--- config.mk ---
export PLATFORM = asap7
export DESIGN_NAME = multicycle_control
export DESIGN_NICKNAME = d
export VERILOG_FILES = /design/src/rtl/multicycle_control.sv
export SDC_FILE = /design/constraint.sdc
export NUM_CORES = 1
export LEC_CHECK = 0
export BUFFER_PORTS_ARGS = -buffer_cell BUFx3_ASAP7_75t_R
export CORE_MARGIN = 1.2
export CORE_UTILIZATION = 43
export CORNER = BC
export DETAILED_ROUTE_END_ITERATION = 10
export PLACE_DENSITY = 0.84
export SLEW_MARGIN = 20
export SYNTH_ARGS = -nofsm -noshare
export SYNTH_HDL_FRONTEND = slang
export SYNTH_SLANG_ARGS = --single-unit
--- constraint.sdc ---
# times in ps, capacitances in fF
create_clock -name clk -period 170 [get_ports clk]
set_clock_uncertainty 20 [all_clocks]
set_input_delay 34 -clock clk [delete_from_list [all_inputs] [get_ports clk]]
set_output_delay 34 -clock clk [all_outputs]
set_load 2 [all_outputs]
--- src/rtl/multicycle_control.sv ---
// Multicycle CPU main control FSM: sequences fetch/decode/execute/memory/writeback.
// Latency: one state per clock; outputs decode the current state combinationally.
// Backpressure: mem_ready low holds FETCH, MEMRD and MEMWR; all other states advance unconditionally.
module multicycle_control (
    input  logic       clk,
    input  logic       reset,
    input  logic [5:0] op,
    input  logic       mem_ready,
    output logic       pcwrite,
    output logic       pcwritecond,
    output logic       iord,
    output logic       memread,
    output logic       memwrite,
    output logic       irwrite,
    output logic       memtoreg,
    output logic       regdst,
    output logic       regwrite,
    output logic       alusrca,
    output logic [1:0] alusrcb,
    output logic [1:0] pcsrc,
    output logic [1:0] aluop,
    output logic       illegal_op,
    output logic [3:0] state
);

    typedef enum logic [3:0] {
        FETCH   = 4'd0,
        DECODE  = 4'd1,
        MEMADR  = 4'd2,
        MEMRD   = 4'd3,
        MEMWB   = 4'd4,
        MEMWR   = 4'd5,
        EXECUTE = 4'd6,
        ALUWB   = 4'd7,
        BRANCH  = 4'd8,
        ANDIEX  = 4'd9,
        ANDIWB  = 4'd10,
        JUMP    = 4'd11
    } state_e;

    localparam logic [5:0] OP_LW   = 6'b100011;
    localparam logic [5:0] OP_SW   = 6'b101011;
    localparam logic [5:0] OP_RTYP = 6'b000000;
    localparam logic [5:0] OP_BEQ  = 6'b000100;
    localparam logic [5:0] OP_ANDI = 6'b001100;
    localparam logic [5:0] OP_J    = 6'b000010;

    state_e state_q;
    state_e state_d;

    always_comb begin
        state_d = FETCH;
        case (state_q)
            FETCH:   state_d = mem_ready ? DECODE : FETCH;
            DECODE: begin
                case (op)
                    OP_LW, OP_SW: state_d = MEMADR;
                    OP_RTYP:      state_d = EXECUTE;
                    OP_BEQ:       state_d = BRANCH;
                    OP_ANDI:      state_d = ANDIEX;
                    OP_J:         state_d = JUMP;
                    default:      state_d = FETCH;
                endcase
            end
            MEMADR:  state_d = (op == OP_LW) ? MEMRD : MEMWR;
            MEMRD:   state_d = mem_ready ? MEMWB : MEMRD;
            MEMWB:   state_d = FETCH;
            MEMWR:   state_d = mem_ready ? FETCH : MEMWR;
            EXECUTE: state_d = ALUWB;
            ALUWB:   state_d = FETCH;
            BRANCH:  state_d = FETCH;
            ANDIEX:  state_d = ANDIWB;
            ANDIWB:  state_d = FETCH;
            JUMP:    state_d = FETCH;
            default: state_d = FETCH;
        endcase
    end

    always_ff @(posedge clk) begin
        if (reset) begin
            state_q <= FETCH;
        end else begin
            state_q <= state_d;
        end
    end

    always_comb begin
        pcwrite     = 1'b0;
        pcwritecond = 1'b0;
        iord        = 1'b0;
        memread     = 1'b0;
        memwrite    = 1'b0;
        irwrite     = 1'b0;
        memtoreg    = 1'b0;
        regdst      = 1'b0;
        regwrite    = 1'b0;
        alusrca     = 1'b0;
        alusrcb     = 2'b00;
        pcsrc       = 2'b00;
        aluop       = 2'b00;
        illegal_op  = 1'b0;
        case (state_q)
            FETCH: begin
                memread = 1'b1;
                alusrcb = 2'b01;
                irwrite = mem_ready;
                pcwrite = mem_ready;
            end
            DECODE: begin
                alusrcb = 2'b11;
                // Flag only; the FSM simply refetches on an unknown opcode.
                illegal_op = !(op inside {OP_LW, OP_SW, OP_RTYP, OP_BEQ, OP_ANDI, OP_J});
            end
            MEMADR: begin
                alusrca = 1'b1;
                alusrcb = 2'b10;
            end
            MEMRD: begin
                memread = 1'b1;
                iord    = 1'b1;
            end
            MEMWB: begin
                memtoreg = 1'b1;
                regwrite = 1'b1;
            end
            MEMWR: begin
                memwrite = 1'b1;
                iord     = 1'b1;
            end
            EXECUTE: begin
                alusrca = 1'b1;
                aluop   = 2'b10;
            end
            ALUWB: begin
                regdst   = 1'b1;
                regwrite = 1'b1;
            end
            BRANCH: begin
                alusrca     = 1'b1;
                aluop       = 2'b01;
                pcwritecond = 1'b1;
                pcsrc       = 2'b01;
            end
            ANDIEX: begin
                alusrca = 1'b1;
                alusrcb = 2'b10;
                aluop   = 2'b11;
            end
            ANDIWB: begin
                regwrite = 1'b1;
            end
            JUMP: begin
                pcwrite = 1'b1;
                pcsrc   = 2'b10;
            end
            default: ;
        endcase
    end

    assign state = state_q;

endmodule
# Yosys cells after proc, flatten, opt, wreduce, memory -nomap -nowiden
# Cells that the tools add are included.
[op_classes]
n_eq_ne = 16
muxes = 20
n_reduce_logical = 10
[op_table]
columns = ["cell", "count"]
rows = [
  ["case mux 4 bit (7 select lines)", 1],
  ["case mux 4 bit (5 select lines)", 1],
  ["equality test 4 x 3 -> 1 bit (second input constant)", 4],
  ["equality test 4 bit (second input constant)", 4],
  ["equality test 6 bit (second input constant)", 2],
  ["case mux 2 bit (3 select lines)", 2],
  ["2-to-1 mux 1 bit", 11],
  ["2-to-1 mux 3 bit", 3],
  ["equality test 4 x 2 -> 1 bit (second input constant)", 2],
  ["OR reduction 2 bit", 4],
  ["equality test 6 x 2 -> 1 bit (second input constant)", 1],
  ["equality test 6 x 3 -> 1 bit (second input constant)", 1],
  ["equality test 6 x 4 -> 1 bit (second input constant)", 1],
  ["logical NOT 6 bit", 1],
  ["nonzero test 6 bit", 1],
  ["equality test 4 x 1 -> 1 bit (second input constant)", 1],
  ["logical NOT 4 bit", 1],
  ["case mux 2 bit (2 select lines)", 1],
  ["OR reduction 4 bit", 1],
  ["OR reduction 3 bit", 1],
  ["case mux 1 bit (2 select lines)", 1],
  ["logical NOT 1 bit", 1],
]
[word_totals]
reg_bits = 4
inputBits = 9
output_inout_bits = 21
word_cells = 47

# Longest topological paths before layout
# Gate-level depths: netlist of run 1.
[logic_depth]
depth_word = 4
mapped_depth = 6
ltp_nobuf = 5

# Worst setup path before layout of run 1
# No wires, ideal clock.
[synth_timing]
path_kind = "flip-flop to output port"
startpoint = "register state_q[1] (netlist: state[1])"
endpoint = "output port pcsrc[0]"
t_arrival_ps = 137.2
required_ps = 116.0
slack_ps = -21.2
stages_incl_launch_ff = 6
n_path_buf = 2
path_cell_list = "DFFHQNx1 BUFx3 NAND2x1 NOR2x1 AND2x2 BUFx2"
[synth_via]
elab_chain_cells = 2
elab_cells_between_ends = 3
cone_classes = "eq/ne: 2; mux: 1"
[synth_rtl]
columns = ["element", "line", "source"]
rows = [
  ["start, declared", "48", "state_e state_q;"],
  ["start signal, assigned", "83", "state_q <= state_d;"],
  ["equality test 4 bit", "102", "case (state_q)"],
  ["case mux 2 bit (2 select lines) (*)", "102", ""],
  ["end, declared", "20", "output logic [1:0] pcsrc,"],
]
# Mark *: on every way between the ends. The rest lies on a longest branch, timed or not.

# Worst setup path after layout of run 1
[layout_timing]
startpoint = "register state_q[1] (netlist: state[1])"
endpoint = "output port regwrite"
[layout_via]
elab_chain_cells = 3
elab_cells_between_ends = 5
cone_classes = "eq/ne: 3; mux: 1; reduce/logical: 1"
[layout_rtl]
columns = ["element", "line", "source"]
rows = [
  ["equality test 4 bit or equality test 4 x 3 -> 1 bit (tied branches)", "102", ""],
  ["OR reduction 3 bit (no line) (*)", "n/a", ""],
  ["2-to-1 mux 1 bit (*)", "102", ""],
  ["end, declared", "17", "output logic regwrite,"],
]
# Marked as above.

==> results of run 1 <==
## final cells by class
class / count / area [µm²]
Clock buffer: 4 / 0.292
Timing Repair Buffer: 60 / 6.36
Sequential cell: 4 / 1.21
Multi-Input combinational cell: 66 / 6.71
Fill cell: 68 / 1.82
Tap cell: 30 / 0.875
Inverter: 8 / 0.452
## what timing repair did
| item | CTS | global route |
|---|---|---|
| hold endpoints to repair | 0 | 0 |
| setup buffers | 7 | 4 |
| pin swaps | 5 | 4 |
| endpoints found under the setup margin | 23 | 25 |
| resized for setup | 22 | 9 |
| hold buffers | 0 | 0 |
## worst max-delay path, stage by stage (launching register included)
cell and delay [ps]:
DFFHQNx2 50, BUFx6f 21, AND3x1 15, AO21x1 16, AO21x1 14, BUFx3 14
## cell usage in the layout (no fill, tap or decap)
master / instances
AND3x2: 1
AO32x1: 2
BUFx6f: 19
NAND2x1: 2
NOR3x1: 1
OA211x2: 3
NAND2x2: 1
OR2x2: 1
DFFHQNx1: 1
AND4x1: 2
INVx4: 2
AND3x1: 15
AO21x1: 11
BUFx2: 4
NOR2x2: 3
BUFx3: 41
AOI211x1: 1
DFFHQNx2: 3
AOI21x1: 2
OR3x1: 1
NAND3x1: 1
OA21x2: 7
NOR2x1: 4
AND2x2: 6
INVx1: 5
INVx2: 1
AND2x4: 2
## kinds of logic (layout without fill, tap and decap cells)
family / Yosys count / after routing
AO/OA/AOI/OAI: 26 / 26
AND/OR/NAND/NOR: 40 / 40
buffers and inverters: 14 / 72
flip-flops: 4 / 4
## layer usage
layer	track usage (%)	vias up
M2	13.9	568
M7	0	-
M5	1.93	0
M4	2.31	15
M3	16.7	90
M1	-	410
M6	0	0
## stage by stage
step	hold WS, ps	instance area [µm²]	setup TNS (ps)	utilization, %	total power [µW]
6_report	12.7	15.9	-662	89.7	150
5_1_grt	13.2	15.9	-726	89.7	153
4_1_cts	9.91	15.3	-530	86.2	144
3_5_place_dp	39.5	13.6	-109	76.9	95.4
3_3_place_gp	39.6	13.6	-84.8	76.9	94.7
2_1_floorplan	26.3	9.13	-12.5	-	69.0
## power breakdown
group	switching (µW)	leakage, µW	internal [µW]
Sequential	1.17	0.000788	37.0
Combinational	27.7	0.0137	36.6
Clock	16.8	0.000174	30.7
## path summary, 6_finish.rpt
path | start | end | slack, ps
min reg2reg | state[2] | state[1] | 68
max | state[1] | regwrite | -41
min | reset | state[0] | 13
max reg2reg | state[3] | state[3] | -30
==> out/metrics.yaml, run 1 <==
yosysWarnings: 1
place_congestion: 0.476
cts_tree: "built"
syn_nets: 93
synthAdderAreaFrac_pct: 0
start_util_pct: 48.2
fin_cells: 172
post-dp-hpwl_um: 207
rows: 15
num_io_pins: 30
cp.required_ps: 116
synth-simple-area-share_pct: 43.2
place_ws_ps: -13.6
rsz0062_at_grt: "true"
syn_to_final_growth_pct: 86.0
yosysTopAreaCell: "AND3x1"
hp-class: "in -> reg"
synthTopCellsByArea: "AND3x1 (15%), DFFHQNx1 (14%), AO21x1 (11%)"
clk_latency_ps: 26
synth.most_common_cell: "AND3x1"
synth_compound_area_share_pct: 31.2
end_kind: "output pin"
crit_path_max_fanout: 7
htree_levels: 1
cap_violations: 0
grt_max_degree: 9
place_inst: 158
ys.flop_type: "DFFHQNx1"
async_flop_share_pct: 0
fin_ws_ps: -41.1
path_clk_slew_ps: 9
grt_pass1_wl_um: 468
wl_m4_um: 33
fin_crit_sh_pct: 124
drt-m2-wl_um: 104
grt_usage_pct: 7.27
antenna_left: 0
synth_xor_xnor_area_share_pct: 0
final_hold_viol_count: 0
start_kind: "flop"
avgSynthCellArea_um2: 0.102
root_buffer: "BUFx2"
ys_seq_area_share_pct: 13.7
synth_top_cell_area_share_pct: 15.4
hold_depth: 3
synth_common_cells: "AND3x1 (15), AO21x1 (11), AND2x2 (8)"
drive_gt1_share_pct: 66.2
drt-total-wl_um: 320
core_um2: 17.7
top_layer_used: "M5"
tightest_slew_ps: 32.5
layout.nets: 152
maxSlewViolCount: 0
die_h_um: 6.86
synth_comb_area_leader: "simple AND/OR/NAND/NOR gates"
numCtsBuffers: 3
setup_viol: 25
die_w_um: 6.86
grt-ovfl-total: 0
syn_area_um2: 8.54
synth_cell_type_count: 23
viasPerCell: 6.30
slew_headroom_pct: 89.9
peakVddDrop_uv: 2850
wl_m3_um: 173
die-area_um2: 47.0
min_period_ps: 211
largest_reg_flops: 4
firstDrtPassIters: 2
path_class: "reg -> out"
cts.sinks: 4
p_leak_uw: 0.0146
diodes: 0
vias: 1083
grt_pass1_vias: 1019
reg2regPathDepth: 7
io_buffers: 29
drc: 0
outcome: "finished with violations"
fmax_mhz: 4740
synth-seq-cells: 4
clockBufferDepth: 2
crit_arrival_ps: 157
wl_per_cell_um: 1.86
drt_iter0_drc: 15
synthCells: 84
cellPowerDensity_nw_per_um2: 9440
violations: "negative setup slack"
Power figures use the tool's default switching activity.
==> run 2, diff against run 1 <==
BUFFER_PORTS_ARGS = -buffer_cell BUFx2_ASAP7_75t_R   (was -buffer_cell BUFx3_ASAP7_75t_R)
==> out/metrics.yaml, run 2 (same netlist as run 1, synthesis figures left out) <==
outcome: "finished with violations"  # unchanged
violations: "negative setup slack"  # unchanged
peakVddDrop_uv: 2770  # was 2850 µV
final_cell_mix: "BUFx3 (31), BUFx6f (19), BUFx2 (18)"  # was BUFx3 (41), BUFx6f (19), AND3x1 (15)
rows: 15  # unchanged
switchingPower_uw: 48.5  # was 45.7 µW
core_um2: 17.7  # unchanged
path_clk_slew_ps: 11  # was 9 ps
place_inst: 158  # unchanged
rsz0062_at_grt: "true"  # unchanged
wl_m4_um: 40  # was 33 µm
crit_path_max_fanout: 5  # was 7
root_buffer: "BUFx2"  # unchanged
slowest_stage: "DFFHQNx2"  # unchanged
post_dp_cell_area_um2: 13.1  # was 13.6 µm²
drt-total-wl_um: 379  # was 320 µm
die_h_um: 6.86  # unchanged
drive_gt1_share_pct: 68.0  # was 66.2%
grt_max_degree: 7  # was 9
largest_reg_flops: 4  # unchanged
fmax_mhz: 4640  # was 4740 MHz
firstDrtPassIters: 3  # was 2
cpLargestDelayFamily: "flip-flops"  # unchanged
drt_iter0_drc: 10  # was 15
min_period_ps: 216  # was 211 ps
design_power_total_uw: 151  # was 150 µW
viasPerCell: 6.55  # was 6.30
setup_viol: 24  # was 25
post-dp-hpwl_um: 203  # was 207 µm
tightest_slew_ps: 33.8  # was 32.5 ps
grt-ovfl-total: 0  # unchanged
drt-m2-wl_um: 117  # was 104 µm
vias: 1160  # was 1083
cts_tree: "built"  # unchanged
cellPowerDensity_nw_per_um2: 9240  # was 9440 nW/µm²
final_common_cell: "BUFx3"  # unchanged
syn_to_final_growth_pct: 91.1  # was 86.0%
antenna_left: 0  # unchanged
layout.nets: 157  # was 152
p_seq_share_pct: 25.4  # about the same
cts.sinks: 4  # unchanged
finalCoreUtilization_pct: 92.2  # was 89.7%
grt_pass1_wl_um: 485  # was 468 µm
clockBufferDepth: 2  # unchanged
grt_usage_pct: 7.86  # was 7.27%
crit_chain: "BUFx6f -> AND3x1 -> AO21x1 -> AO21x1 -> BUFx3"  # unchanged
cp.required_ps: 116  # about the same
path_class: "reg -> out"  # unchanged
p_comb_share_pct: 41.9  # was 42.9%
fin_crit_sh_pct: 127  # was 124%
io_buffers: 29  # unchanged
htree_levels: 1  # unchanged
cap_violations: 0  # unchanged
diodes: 0  # unchanged
design_area_um2: 16.3  # was 15.9 µm²
crit_arrival_ps: 162  # was 157 ps
grt_pass1_vias: 1016  # was 1019
place_ws_ps: -15.7  # was -13.6 ps
final_hold_viol_count: 0  # unchanged
maxSlewViolCount: 0  # unchanged
fin_ws_ps: -45.7  # was -41.1 ps
start_kind: "flop"  # unchanged
drc: 0  # unchanged
pwr-share-clk_pct: 32.7  # was 31.7%
end_kind: "output pin"  # unchanged
num_io_pins: 30  # unchanged
max_stage_delay_ps: 52  # was 50 ps
crit_top_cell: "AO21x1"  # unchanged
hp-class: "in -> reg"  # unchanged
wl_per_cell_um: 2.14  # was 1.86 µm
p_int_uw: 102  # was 104 µW
p_sw_share_pct: 32.1  # was 30.5%
slew_headroom_pct: 89.4  # was 89.9%
wl_m3_um: 205  # was 173 µm
cp_num_buf_inv: 2  # unchanged
die_w_um: 6.86  # unchanged
p_leak_uw: 0.0154  # was 0.0146 µW
numCtsBuffers: 3  # unchanged
die-area_um2: 47.0  # unchanged
place_congestion: 0.488  # was 0.476
clk_latency_ps: 27  # was 26 ps
start_util_pct: 48.2  # unchanged
fin_cells: 177  # was 172
-- run 2: per-stage QoR --
| stage | hold slack, ps | setup TNS (ps) |
|---|---|---|
| 2_1_floorplan | 26.3 | -12.5 |
| 3_3_place_gp | 40.9 | -132 |
| 3_5_place_dp | 40.6 | -161 |
| 4_1_cts | 13.4 | -575 |
| 5_1_grt | 13.7 | -794 |
| 6_report | 13.9 | -718 |
-- run 2: tightest hold or removal path: stages --
cell and delay, ps:
BUFx2 11, NOR2x1 11, OA21x2 14
-- run 2: routing by layer --
metal | global-route usage [%] | part of all wire, %
M2 | 14.0 | 31
M4 | 2.91 | 11
M7 | 0 | 0
M6 | 0 | 0
M5 | 2.55 | 4.2
M3 | 18.2 | 54
-- run 2: what timing repair did --
item / in CTS / in global routing
hold endpoints to repair: 0 / 0
setup buffers: 5 / 8
resized for setup: 39 / 15
pin swaps: 9 / 7
gates cloned: 3 / 0
hold buffers: 0 / 0
setup endpoints to repair: 22 / 25
-- run 2: final cells by class --
type | count | area, µm²
timing repair buffer | 65 | 6.62
clock buffer | 4 | 0.292
fill | 54 | 1.39
multi-input combinational | 66 | 6.82
sequential | 4 | 1.21
inverter | 8 | 0.510
tap | 30 | 0.875
-- run 2: final timing paths --
| kind | startpoint | end | slack (ps) | cells past startpoint |
|---|---|---|---|---|
| hold / removal | reset | state[0] | 14 | 3 |
| setup reg to reg | state[1] | state[3] | -21 | 7 |
| hold reg to reg | state[3] | state[1] | 72 | 4 |
| setup / recovery | state[1] | regwrite | -46 | 5 |
-- run 2: power by group through the flow --
stage / clock network [µW] / logic, µW / registers (µW)
4_1_cts: 48.2 / 57.9 / 38.3
2_1_floorplan: 0 / 29.9 / 39.1
6_report: 49.4 / 63.2 / 38.3
3_5_place_dp: 0 / 51.5 / 38.9
5_1_grt: 51.0 / 65.0 / 38.3
3_3_place_gp: 0 / 50.8 / 38.8
==> run 3, diff against run 2 <==
CORE_UTILIZATION = 44   (was 43)
CTS_BUF_LIST = BUFx8_ASAP7_75t_R   (was default)
PLACE_DENSITY = 0.85   (was 0.84)
==> out/metrics.yaml, run 3 (same netlist as run 1, synthesis figures left out) <==
clockBufferDepth: 2  # unchanged
io_buffers: 29  # unchanged
firstDrtPassIters: 4  # was 3
die_h_um: 6.81  # was 6.86 µm
cp.required_ps: 116  # about the same
place_congestion: 0.502  # was 0.488
p_comb_share_pct: 32.3  # was 41.9%
slew_headroom_pct: 90.2  # was 89.4%
grt_usage_pct: 8.33  # was 7.86%
path_clk_slew_ps: 7  # was 11 ps
diodes: 0  # unchanged
switchingPower_uw: 55.1  # was 48.5 µW
p_seq_share_pct: 18.2  # was 25.4%
violations: "negative setup slack"  # unchanged
htree_levels: 1  # unchanged
fmax_mhz: 4490  # was 4640 MHz
numCtsBuffers: 3  # unchanged
grt_max_degree: 10  # was 7
rows: 15  # unchanged
crit_chain: "BUFx6f -> AND3x1 -> AND3x2 -> OR2x2 -> BUFx3"  # was BUFx6f -> AND3x1 -> AO21x1 -> AO21x1 -> BUFx3
p_sw_share_pct: 26.2  # was 32.1%
hp-class: "in -> reg"  # unchanged
setup_tns_ps: -791  # was -718 ps
antenna_left: 0  # unchanged
cts.sinks: 4  # unchanged
cap_violations: 0  # unchanged
setup_viol: 25  # was 24
hold_depth: 3  # unchanged
final_cell_mix: "BUFx3 (29), BUFx6f (24), AND3x1 (15)"  # was BUFx3 (31), BUFx6f (19), BUFx2 (18)
p_int_uw: 156  # was 102 µW
grt_pass1_vias: 1075  # was 1016
fin_ws_ps: -52.7  # was -45.7 ps
die-area_um2: 46.3  # was 47.0 µm²
viasPerCell: 6.51  # was 6.55
maxSlewViolCount: 0  # unchanged
wl_m4_um: 61  # was 40 µm
max_stage_delay_ps: 44  # was 52 ps
post-dp-hpwl_um: 206  # was 203 µm
start_util_pct: 48.8  # was 48.2%
final_common_cell: "BUFx3"  # unchanged
outcome: "finished with violations"  # unchanged
vias: 1139  # was 1160
die_w_um: 6.81  # was 6.86 µm
start_kind: "flop"  # unchanged
end_kind: "output pin"  # unchanged
p_leak_uw: 0.0162  # was 0.0154 µW
clk_latency_ps: 31  # was 27 ps
grt-ovfl-total: 0  # unchanged
hold_buffers: 0  # unchanged
reg2regPathDepth: 7  # unchanged
drive_gt1_share_pct: 66.9  # was 68.0%
drc: 0  # unchanged
crit_path_max_fanout: 6  # was 5
wl_per_cell_um: 2.28  # was 2.14 µm
peakVddDrop_uv: 4840  # was 2770 µV
slowest_stage: "DFFHQNx1"  # was DFFHQNx2
layout.nets: 155  # was 157
drt-total-wl_um: 399  # was 379 µm
tightest_slew_ps: 31.4  # was 33.8 ps
pwr-share-clk_pct: 49.5  # was 32.7%
fin_crit_sh_pct: 131  # was 127%
drt_iter0_drc: 29  # was 10
fin_hold_ws_ps: 11.1  # was 13.9 ps
place_inst: 159  # was 158
path_class: "reg -> out"  # unchanged
final_hold_viol_count: 0  # unchanged
syn_to_final_growth_pct: 96.9  # was 91.1%
num_io_pins: 30  # unchanged
cts_tree: "built"  # unchanged
rsz0062_at_grt: "true"  # unchanged
n_fill_cell: 29  # was 54
root_buffer: "BUFx8"  # was BUFx2
finalCoreUtilization_pct: 96.2  # was 92.2%
fin_cells: 175  # was 177
cellPowerDensity_nw_per_um2: 12500  # was 9240 nW/µm²
grt_pass1_wl_um: 478  # was 485 µm
drt-m2-wl_um: 111  # was 117 µm
core_um2: 17.5  # was 17.7 µm²
largest_reg_flops: 4  # unchanged
wl_m3_um: 207  # was 205 µm
min_period_ps: 223  # was 216 ps
crit_arrival_ps: 169  # was 162 ps
[run 3: cell count changes in the layout (fill, tap and decap cells not counted), sizes merged]
cell  change
INV       +1
BUF       -3
[run 3: cell type report]
cell class,instances,area (µm²),area share (%)
clock inverters,1,0.0437,0.260
clock buffers,3,0.525,3.12
flip-flops and latches,4,1.21,7.19
inverters,8,0.481,2.86
repair buffers,63,6.81,40.5
well taps,30,0.875,5.20
multi-input cells,66,6.88,40.9
[run 3: per-stage QoR]
step / area, µm² / total power [µW] / setup slack, ps
floorplan: 9.13 / 69.0 / -4.77
global placement: 13.3 / 90.7 / -12.8
detailed placement: 13.3 / 91.5 / -13.0
CTS: 15.6 / 198 / -45.1
global route: 16.8 / 213 / -55.5
finish: 16.8 / 211 / -52.7
[run 3: path summary, 6_finish.rpt]
| path | start | to | slack [ps] |
|---|---|---|---|
| setup / recovery | state[2] | pcwrite | -53 |
| hold / removal | reset | state[2] | 11 |
| setup reg to reg | state[1] | state[3] | -18 |
| hold reg to reg | state[3] | state[1] | 66 |
[run 3: layer usage]
metal / share of wire (%) / vias to the layer above / GRT usage [%]
M1: - / 416 / -
M2: 28 / 581 / 14.5
M3: 52 / 121 / 19.8
M4: 15 / 21 / 2.95
M5: 4.8 / 0 / 2.74
M6: 0 / 0 / 0
M7: 0 / - / 0
[run 3: critical path, delay by kind of cell, from the launching register on]
kind / cells / cell delay [ps]
and+or+nand+nor: 3 / 59
buffers and inverters: 2 / 32
DFF: 1 / 44
[run 3: power groups by stage]
stage / clock network [µW] / logic [µW] / registers, µW
CTS: 101 / 58.9 / 38.3
global route: 105 / 69.9 / 38.4
global placement: 0 / 51.9 / 38.8
floorplan: 0 / 29.9 / 39.1
detailed placement: 0 / 52.6 / 38.9
finish: 104 / 68.1 / 38.4
[run 3: timing repair]
item,4_1_cts,5_1_grt
setup endpoints to repair,21,25
gates resized for setup,45,21
pin swaps,7,7
setup buffers,5,9
